[src/rtl/mips_pkg.sv]
// Shared MIPS pipeline constants: field widths, opcode/funct encodings and
// small decode helpers used by the ID/EX stage.
package mips_pkg;

   localparam int DATA_W_DEF = 32;
   localparam int RA_W_DEF   = 5;
   localparam int OP_W       = 6;
   localparam int FN_W       = 6;
   localparam int IMM_W      = 16;

   localparam logic [OP_W-1:0] OP_RTYPE = 6'h00;
   localparam logic [OP_W-1:0] OP_BEQ   = 6'h04;
   localparam logic [OP_W-1:0] OP_ADDI  = 6'h08;
   localparam logic [OP_W-1:0] OP_LW    = 6'h23;
   localparam logic [OP_W-1:0] OP_SW    = 6'h2B;

   localparam logic [FN_W-1:0] FN_ADD   = 6'h20;
   localparam logic [FN_W-1:0] FN_SUB   = 6'h22;
   localparam logic [FN_W-1:0] FN_AND   = 6'h24;
   localparam logic [FN_W-1:0] FN_OR    = 6'h25;

   function automatic logic is_load(input logic [OP_W-1:0] op);
      return (op == OP_LW);
   endfunction

endpackage

[src/rtl/id_ex_reg_hazard_detect.sv]
// Load-use hazard detector: flags an ID instruction that reads the
// destination of a load still sitting in EX.
module hazard_detect
   import mips_pkg::*;
#(
   parameter int RA_W = 5
)(
   input  logic            id_valid,
   input  logic [RA_W-1:0] id_rs_addr,
   input  logic [RA_W-1:0] id_rt_addr,
   input  logic            ex_valid,
   input  logic [OP_W-1:0] ex_opcode,
   input  logic [RA_W-1:0] ex_rt_addr,
   output logic            hazard_stall
);

   // Compare the EX load destination against both ID source specifiers
   always_comb begin
      hazard_stall = id_valid & ex_valid & is_load(ex_opcode)
                   & (ex_rt_addr != {RA_W{1'b0}})
                   & ((ex_rt_addr == id_rs_addr) | (ex_rt_addr == id_rt_addr));
   end

endmodule

[src/rtl/id_ex_reg.sv]
// ID/EX pipeline register with flush, stall hold and load-use bubble.
// Optional write-back bypass into the operand latches: define ID_WB_BYPASS_EN.
module id_ex_reg
   import mips_pkg::*;
#(
   parameter int DATA_W = 32,
   parameter int RA_W   = 5
)(
   input  logic              clk,
   input  logic              rst,
   input  logic              stall,
   input  logic              flush,
   input  logic              id_valid,
   input  logic [DATA_W-1:0] id_pc,
   input  logic [OP_W-1:0]   id_opcode,
   input  logic [FN_W-1:0]   id_funct,
   input  logic [RA_W-1:0]   id_rs_addr,
   input  logic [RA_W-1:0]   id_rt_addr,
   input  logic [RA_W-1:0]   id_rd_addr,
   input  logic [DATA_W-1:0] id_rs_data,
   input  logic [DATA_W-1:0] id_rt_data,
   input  logic [IMM_W-1:0]  id_imm,
   input  logic              wb_write,
   input  logic [RA_W-1:0]   wb_addr,
   input  logic [DATA_W-1:0] wb_data,
   output logic              ex_valid,
   output logic [DATA_W-1:0] ex_pc,
   output logic [OP_W-1:0]   ex_opcode,
   output logic [FN_W-1:0]   ex_funct,
   output logic [RA_W-1:0]   ex_rs_addr,
   output logic [RA_W-1:0]   ex_rt_addr,
   output logic [RA_W-1:0]   ex_rd_addr,
   output logic [DATA_W-1:0] ex_rs_data,
   output logic [DATA_W-1:0] ex_rt_data,
   output logic [DATA_W-1:0] ex_imm32,
   output logic              hazard_stall
);

   logic              ex_valid_r;
   logic [DATA_W-1:0] ex_pc_r;
   logic [OP_W-1:0]   ex_opcode_r;
   logic [FN_W-1:0]   ex_funct_r;
   logic [RA_W-1:0]   ex_rs_addr_r;
   logic [RA_W-1:0]   ex_rt_addr_r;
   logic [RA_W-1:0]   ex_rd_addr_r;
   logic [DATA_W-1:0] ex_rs_data_r;
   logic [DATA_W-1:0] ex_rt_data_r;
   logic [DATA_W-1:0] ex_imm32_r;

   logic [DATA_W-1:0] rs_src_s;
   logic [DATA_W-1:0] rt_src_s;
   logic [DATA_W-1:0] rs_next_s;
   logic [DATA_W-1:0] rt_next_s;
   logic [DATA_W-1:0] imm_ext_s;

`ifdef ID_WB_BYPASS_EN
   // Same-cycle write-back overrides the stale register-file read
   always_comb begin
      if (wb_write && (wb_addr != {RA_W{1'b0}}) && (wb_addr == id_rs_addr)) begin
         rs_src_s = wb_data;
      end else begin
         rs_src_s = id_rs_data;
      end
      if (wb_write && (wb_addr != {RA_W{1'b0}}) && (wb_addr == id_rt_addr)) begin
         rt_src_s = wb_data;
      end else begin
         rt_src_s = id_rt_data;
      end
   end
`else
   logic unused_wb_s;
   assign unused_wb_s = ^{wb_write, wb_addr, wb_data};

   // Register file already resolves write-before-read
   always_comb begin
      rs_src_s = id_rs_data;
      rt_src_s = id_rt_data;
   end
`endif

   // $0 always reads as zero; immediate is sign-extended to the datapath
   always_comb begin
      rs_next_s = (id_rs_addr == {RA_W{1'b0}}) ? {DATA_W{1'b0}} : rs_src_s;
      rt_next_s = (id_rt_addr == {RA_W{1'b0}}) ? {DATA_W{1'b0}} : rt_src_s;
      imm_ext_s = {{(DATA_W-IMM_W){id_imm[IMM_W-1]}}, id_imm};
   end

   hazard_detect #(.RA_W(RA_W)) u_hazard (
      .id_valid     (id_valid),
      .id_rs_addr   (id_rs_addr),
      .id_rt_addr   (id_rt_addr),
      .ex_valid     (ex_valid_r),
      .ex_opcode    (ex_opcode_r),
      .ex_rt_addr   (ex_rt_addr_r),
      .hazard_stall (hazard_stall)
   );

   // Stage update, priority rst > flush > stall > bubble > load
   always_ff @(posedge clk) begin
      if (rst) begin
         ex_valid_r   <= 1'b0;
         ex_pc_r      <= {DATA_W{1'b0}};
         ex_opcode_r  <= {OP_W{1'b0}};
         ex_funct_r   <= {FN_W{1'b0}};
         ex_rs_addr_r <= {RA_W{1'b0}};
         ex_rt_addr_r <= {RA_W{1'b0}};
         ex_rd_addr_r <= {RA_W{1'b0}};
         ex_rs_data_r <= {DATA_W{1'b0}};
         ex_rt_data_r <= {DATA_W{1'b0}};
         ex_imm32_r   <= {DATA_W{1'b0}};
      end else if (flush || (!stall && hazard_stall)) begin
         ex_valid_r  <= 1'b0;
         ex_opcode_r <= {OP_W{1'b0}};
         ex_funct_r  <= {FN_W{1'b0}};
      end else if (!stall) begin
         ex_valid_r   <= id_valid;
         ex_pc_r      <= id_pc;
         ex_opcode_r  <= id_opcode;
         ex_funct_r   <= id_funct;
         ex_rs_addr_r <= id_rs_addr;
         ex_rt_addr_r <= id_rt_addr;
         ex_rd_addr_r <= id_rd_addr;
         ex_rs_data_r <= rs_next_s;
         ex_rt_data_r <= rt_next_s;
         ex_imm32_r   <= imm_ext_s;
      end
   end

   assign ex_valid   = ex_valid_r;
   assign ex_pc      = ex_pc_r;
   assign ex_opcode  = ex_opcode_r;
   assign ex_funct   = ex_funct_r;
   assign ex_rs_addr = ex_rs_addr_r;
   assign ex_rt_addr = ex_rt_addr_r;
   assign ex_rd_addr = ex_rd_addr_r;
   assign ex_rs_data = ex_rs_data_r;
   assign ex_rt_data = ex_rt_data_r;
   assign ex_imm32   = ex_imm32_r;

endmodule

[config.mk]
export PLATFORM = ihp-sg13g2
export DESIGN_NAME = id_ex_reg
export DESIGN_NICKNAME = d
export VERILOG_FILES = /design/src/rtl/mips_pkg.sv /design/src/rtl/id_ex_reg_hazard_detect.sv /design/src/rtl/id_ex_reg.sv
export SDC_FILE = /design/constraint.sdc
export NUM_CORES = 1
export LEC_CHECK = 0
export ABC_AREA = 0
export ABC_CLOCK_PERIOD_IN_PS = 1350
export BUFFER_PORTS_ARGS = -buffer_cell sg13g2_buf_2
export CAP_MARGIN = 15
export CORE_ASPECT_RATIO = 0.6
export CORE_UTILIZATION = 47
export CTS_CLUSTER_DIAMETER = 50
export CTS_CLUSTER_SIZE = 8
export DETAILED_ROUTE_END_ITERATION = 7
export GPL_TIMING_DRIVEN = 1
export PLACE_DENSITY = 0.86
export SETUP_SLACK_MARGIN = 0.5
export SLEW_MARGIN = 20
export SYNTH_ARGS = -nofsm -noshare
export SYNTH_HDL_FRONTEND = slang
export SYNTH_SLANG_ARGS = --single-unit
[constraint.sdc]
create_clock -name clk -period 1.35 [get_ports clk]
set_input_delay 0 -clock clk [delete_from_list [all_inputs] [get_ports clk]]
set_output_delay 0 -clock clk [all_outputs]
set_load 0.005 [all_outputs]
==> reports/qor.yml, run 1 <==
period_share: 1.035
r2r_start: "ex_opcode[5]"
fin_util: 0.8180
finalSetupViolations: 102
top_layer: "Metal5"
cp.arrival_ps: 1640
worstReg2RegEnd: "ex_imm32[7]"
path_class: "reg -> reg"
grt_remaining_overflow: 0
die-height_um: 163.9
cp-start-kind: "flip-flop"
ys_seq_area_frac: 0.5270
drt-initial-drc-count: 526
worstPathMaxFanout: 8
antenna_found_initial: 0
slew_viol_final: 0
start_util: 0.4863
core_area_mm2: 0.02676
wl_metal3_um: 16970
final.setup.worst_slack_ps: -46.95
dieArea_mm2: 0.04095
hpwl_um: 25440
placed_cells: 1122
grtUsageTotal: 0.1371
synth_seq_cells: 140
p_leak_nw: 573.5
worstSetupEndpointType: "flip-flop"
ioPinCount: 339
grt_pass1_wl_um: 62160
status: "complete, but fails checks"
rsz0062_at_grt: "yes"
final.min_clock_period_ps: 1397
worstPathRequired_ps: 1590
yosys.cell_types.count: 23
tap_cells: 0
antenna_cells: 0
synth_top_area_share: 0.5270
final_cell_mix: "311 x buf_2, 188 x nor2b_1, 145 x dlygate4sd3_1"
clock-sinks: 140
layout_commonest_cell: "buf_2"
grt_max_degree: 17
netlist_top_cells_area: "dfrbpq_1 53%, mux2_1 18%, nor2b_1 13%"
ir_drop_mv: 13.51
gp_congestion: 0.5846
vias_per_cell: 5.491
routedWlPerCell_um: 33.34
postSynthCellCount: 658
netlist_area_mm2: 0.01301
pwr_density_cell_mw_per_mm2: 577.9
synth_area_per_cell_um2: 19.78
clk_latency_ps: 370
syn_to_final_growth_pct: 68.21
die_w_um: 249.8
ff2ff_setup_slack_ps: -50
path_clk_slew_ps: 30
critPathCapture: "ex_imm32[7]"
violations: "max-fanout violations, negative setup slack"
fmax_mhz: 715.8
holdWs_ps: 65.71
cap_violations: 0
drv_fanout: 1
finalPower_mw: 12.65
crit_start: "ex_opcode[5]"
portBuffers: 300
cts_tree: "built"
hold_viol_final: 0
drive_above_1_share: 0.3027
wl_metal4_um: 2876
htreeDepth: 5
worst_slew_pin_slew_ps: 403.2
drt-total-wl_um: 45040
min_from: "rst"
finalNonFillerCells: 1351
cts_root_buffer: "buf_8"
std_cell_rows: 33
ant_nets: 0
numCtsBuffers: 49
cts_max_path_buffers: 3
tns_ps: -1535
firstDrtPassIters: 4
grt_pass1_vias: 7550
yosysTopAreaCell: "dfrbpq_1"
hold_class: "in -> reg"
stdcell_area_mm2: 0.02189
drc: 0
dp_slack_ps: -147.3
skew_ps: 12.31
metal2_length_um: 25180
nNetsFinal: 1523
route.vias.total: 7418
placed_cell_area_mm2: 0.01689
rr_worst_depth: 10
yosys_warnings: 1
relSlewSlack: 0.8392
report_power, final:
| part | total [mW] | switching [mW] | internal [mW] |
|---|---|---|---|
| clock network | 5.22 | 1.68 | 3.54 |
| registers | 5.95 | 0.0892 | 5.86 |
| logic | 1.48 | 0.556 | 0.926 |
| total | 12.7 | 2.32 | 10.3 |
cells by family (layout without fill, tap and decap cells):
logic type / Yosys count / in the layout / share of synthesized area
compound gates: 17 / 17 / 0.01199
xor+xnor: 10 / 10 / 0.01115
buf+inv: 68 / 622 / 0.06218
flops: 140 / 140 / 0.5270
mux: 127 / 127 / 0.1771
other cells: 1 / 140 / 0.0005576
simple gates: 295 / 295 / 0.2101
routing by layer:
layer / global-route usage / up-vias
Metal5: 0 / -
Metal4: 0.008572 / 4
Metal3: 0.1843 / 362
Metal2: 0.3789 / 3555
Metal1: - / 3497
Yosys cell counts:
library cell,n
nor2b_1,188
dfrbpq_1,140
mux2_1,127
and2_1,64
buf_1,48
nand3_1,14
o21ai_1,14
nand3b_1,13
buf_8,10
xor2_1,10
nor2_1,7
buf_16,4
buf_2,3
inv_1,3
nor4_1,3
a21oi_1,2
nor3_2,2
a22oi_1,1
and4_1,1
nand2_1,1
nand2b_1,1
nor3_1,1
tiehi,1
layout make-up:
| class | count | area, µm² |
|---|---|---|
| Tie cell | 140 | 1016 |
| Timing Repair Buffer | 558 | 7067 |
| Clock buffer | 49 | 1504 |
| Clock inverter | 12 | 65.32 |
| Multi-Input combinational cell | 449 | 5354 |
| Inverter | 3 | 16.33 |
| Sequential cell | 140 | 6869 |
| Fill cell | 810 | 4872 |
sequential cells by signal (all words and copies together) (netlist names):
register,flops
ex_rt_data,32
ex_pc,32
ex_imm32,16
ex_valid,1
ex_funct,6
ex_rs_data,32
ex_rd_addr,5
ex_rs_addr,5
ex_opcode,6
ex_rt_addr,5
worst min-delay path by stage:
stage / endpoint / cells after the start
6_report: ex_pc[20] / 4
5_1_grt: ex_pc[20] / 4
4_1_cts: ex_opcode[1] / 5
3_5_place_dp: ex_funct[2] / 3
3_3_place_gp: ex_funct[1] / 3
2_1_floorplan: ex_funct[0] / 2
critical path, stage by stage (launching register included):
cell      delay [ps]
dfrbpq_1         190
nand2_1           70
nor3_1           120
buf_1            100
nand3_1           90
o21ai_1          120
buf_2            140
buf_8            100
buf_16            90
buf_16            80
mux2_1           180
repair_timing:
action / 4_1_cts / 5_1_grt
pin swaps: 11 / 13
resized for setup: 54 / 22
setup buffers: 12 / 11
hold buffers: 145 / 0
endpoints found under the hold margin: 140 / 0
endpoints found under the setup margin: 149 / 146
gates cloned: 0 / 0
No activity file was read; power rests on OpenSTA's default activity.
==> inputs of run 2 (changes only) <==
--- a/config.mk
+++ b/config.mk
@@ -10,12 +10,12 @@
 export BUFFER_PORTS_ARGS = -buffer_cell sg13g2_buf_2
 export CAP_MARGIN = 15
 export CORE_ASPECT_RATIO = 0.6
-export CORE_UTILIZATION = 47
+export CORE_UTILIZATION = 35
 export CTS_CLUSTER_DIAMETER = 50
 export CTS_CLUSTER_SIZE = 8
 export DETAILED_ROUTE_END_ITERATION = 7
 export GPL_TIMING_DRIVEN = 1
-export PLACE_DENSITY = 0.86
+export PLACE_DENSITY = 0.68
 export SETUP_SLACK_MARGIN = 0.5
 export SLEW_MARGIN = 20
 export SYNTH_ARGS = -nofsm -noshare
==> run 2 against run 1 <==
  * The run ends with max-fanout violations unresolved
  * Clock power down 3%
  * Non-clock buffer count rose by 2
  * Maximum frequency up 3.9%
  * Sequential cell count did not move
  * Largest cell class unchanged
==> reports/qor.yml, run 2 (synthesis gave the netlist of run 1 again) <==
status: "complete, but fails checks"
violations: "max-fanout violations"
ant_nets: 0  # unchanged
final.min_clock_period_ps: 1344  # -52.85 ps
htreeDepth: 5  # unchanged
finalPower_mw: 12.39  # -2.1%
drv_fanout: 1  # unchanged
worstReg2RegEnd: "ex_rs_data[11]"
min_from: "flush"
grtUsageTotal: 0.08581  # -0.05125
tap_cells: 0  # unchanged
route.vias.total: 6416  # -14%
pwr_density_cell_mw_per_mm2: 569.8  # -1.4%
worstPathMaxFanout: 5  # -3
tns_ps: 0  # +1535 ps
dieArea_mm2: 0.05235  # +28%
hold_path_end: "ex_funct[4]"
grt_pass1_vias: 7074  # -6.3%
rsz0062_at_grt: "yes"
path_clk_slew_ps: 30  # about the same
cp-start-kind: "flip-flop"
std_cell_rows: 39  # +18%
worstPathRequired_ps: 1600  # about the same
cts_tree: "built"
busiest_layer: "Metal2"
placed_cells: 1129  # +0.62%
clock-sinks: 140  # unchanged
core_area_mm2: 0.03665  # +37%
antenna_found_initial: 0  # unchanged
routedWlPerCell_um: 25.55  # -23%
holdWs_ps: 31.67  # -34.05 ps
p_leak_nw: 1146  # +100%
numCtsBuffers: 49  # unchanged
cts_root_buffer: "buf_8"
grt_remaining_overflow: 0  # unchanged
die_w_um: 283.9  # +14%
fill_cells: 1856  # +130%
use_metal4: 0.001929  # -0.006643
drt-initial-drc-count: 351  # -33%
nNetsFinal: 1525  # +0.13%
ioPinCount: 339  # unchanged
relSlewSlack: 0.9223  # +0.08311
use_metal2: 0.2199  # -0.1591
finalSetupViolations: 0  # -100%
cp.arrival_ps: 1590  # -50 ps
cts_max_path_buffers: 3  # unchanged
final.setup.worst_slack_ps: 5.895  # +52.85 ps
cap_violations: 0  # unchanged
slew_viol_final: 0  # unchanged
ff2ff_setup_slack_ps: 6  # +50 ps
hold_viol_final: 0  # unchanged
grt_max_degree: 17  # unchanged
multiInputGateArea_mm2: 0.005354  # unchanged
grt_pass1_wl_um: 51430  # -17%
holdPathStages: 5  # +1
clk_latency_ps: 370  # about the same
portBuffers: 300  # unchanged
syn_to_final_growth_pct: 67.09
crit_start: "ex_rt_addr[1]"
rr_worst_depth: 9  # -1
hpwl_um: 24540  # -3.5%
gp_congestion: 0.5657  # -3.2%
fmax_mhz: 744.0  # +3.9%
finalNonFillerCells: 1354  # +0.22%
final_cell_mix: "305 x buf_2, 188 x nor2b_1, 144 x dlygate4sd3_1"
drt-total-wl_um: 34600  # -23%
drc: 0  # unchanged
ir_drop_mv: 4.510  # -67%
metal3_usage: 0.1316  # -0.05275
worst_slew_pin_slew_ps: 194.8  # -208.4 ps
path_class: "reg -> reg"
antenna_cells: 0  # unchanged
period_share: 0.9956  # -0.03915
hold_class: "in -> reg"
seq_area_mm2: 0.006869  # unchanged
drive_above_1_share: 0.3006  # -0.002148
firstDrtPassIters: 4  # unchanged
r2r_start: "ex_rt_addr[1]"
dp_slack_ps: -51.95  # +95.37 ps
die-height_um: 184.4  # +12%
vias_per_cell: 4.739  # -14%
worstSetupEndpointType: "flip-flop"
skew_ps: 7.243  # -5.062 ps
layout_commonest_cell: "buf_2"
start_util: 0.3551  # -0.1312
-- run 2: cell count changes in the layout (fill, tap and decap cells not counted) --
| cell | previous run | this run |
|---|---|---|
| buf_2 | 311 | 305 |
| dlygate4sd3_1 | 145 | 144 |
| buf_16 | 39 | 30 |
| buf_4 | 0 | 2 |
| buf_8 | 49 | 60 |
| buf_1 | 63 | 69 |
-- run 2: critical path, cell delays in order (launching register included) --
cell	delay (ps)
dfrbpq_2	200
buf_1	90
nor4_2	40
nand2b_1	60
nand3_1	130
o21ai_1	200
buf_2	160
buf_8	100
buf_2	90
mux2_1	160
-- run 2: per-layer routing --
layer	wire length [µm]	up-vias
Metal1	-	3507
Metal2	20000	2840
Metal3	14020	69
Metal4	574	0
Metal5	0	-
-- run 2: area by class of cell --
cell class | instances | share of cell area
tie | 140 | 0.04673
timing repair buffer | 560 | 0.3179
inverter | 3 | 0.0007509
clock inverter | 12 | 0.003004
clock buffer | 50 | 0.06950
sequential | 140 | 0.3159
multi-input combinational | 449 | 0.2462
-- run 2: worst max path at each step --
stage | to | slack, ps
after CTS | ex_rs_data[9] | -1
after detailed placement | ex_pc[16] | -50
final | ex_rs_data[11] | 6
after floorplan | ex_rt_addr[1] | 170
after global routing | ex_rs_data[11] | -100
after global placement | ex_imm32[8] | 8
-- run 2: metrics by stage --
step                      cell area, µm²  utilization
after floorplan                    14030            -
after global placement             17000       0.4638
after detailed placement           17000       0.4638
after CTS                          21340       0.5823
after global routing               21750       0.5933
final                              21750       0.5933
-- run 2: what timing repair did --
| item | CTS | global route |
|---|---|---|
| pin swaps | 15 | 6 |
| endpoints found under the setup margin | 156 | 150 |
| hold endpoints to repair | 140 | 0 |
| hold buffers | 144 | 0 |
| setup buffers | 10 | 9 |
| gates resized for setup | 30 | 27 |
| cloned | 0 | 0 |
-- run 2: report_power, final --
part | switching (mW) | total [mW] | internal [mW]
Combinational | 0.472 | 1.38 | 0.909
Clock | 1.53 | 5.07 | 3.54
Sequential | 0.0678 | 5.93 | 5.87
Total | 2.07 | 12.4 | 10.3
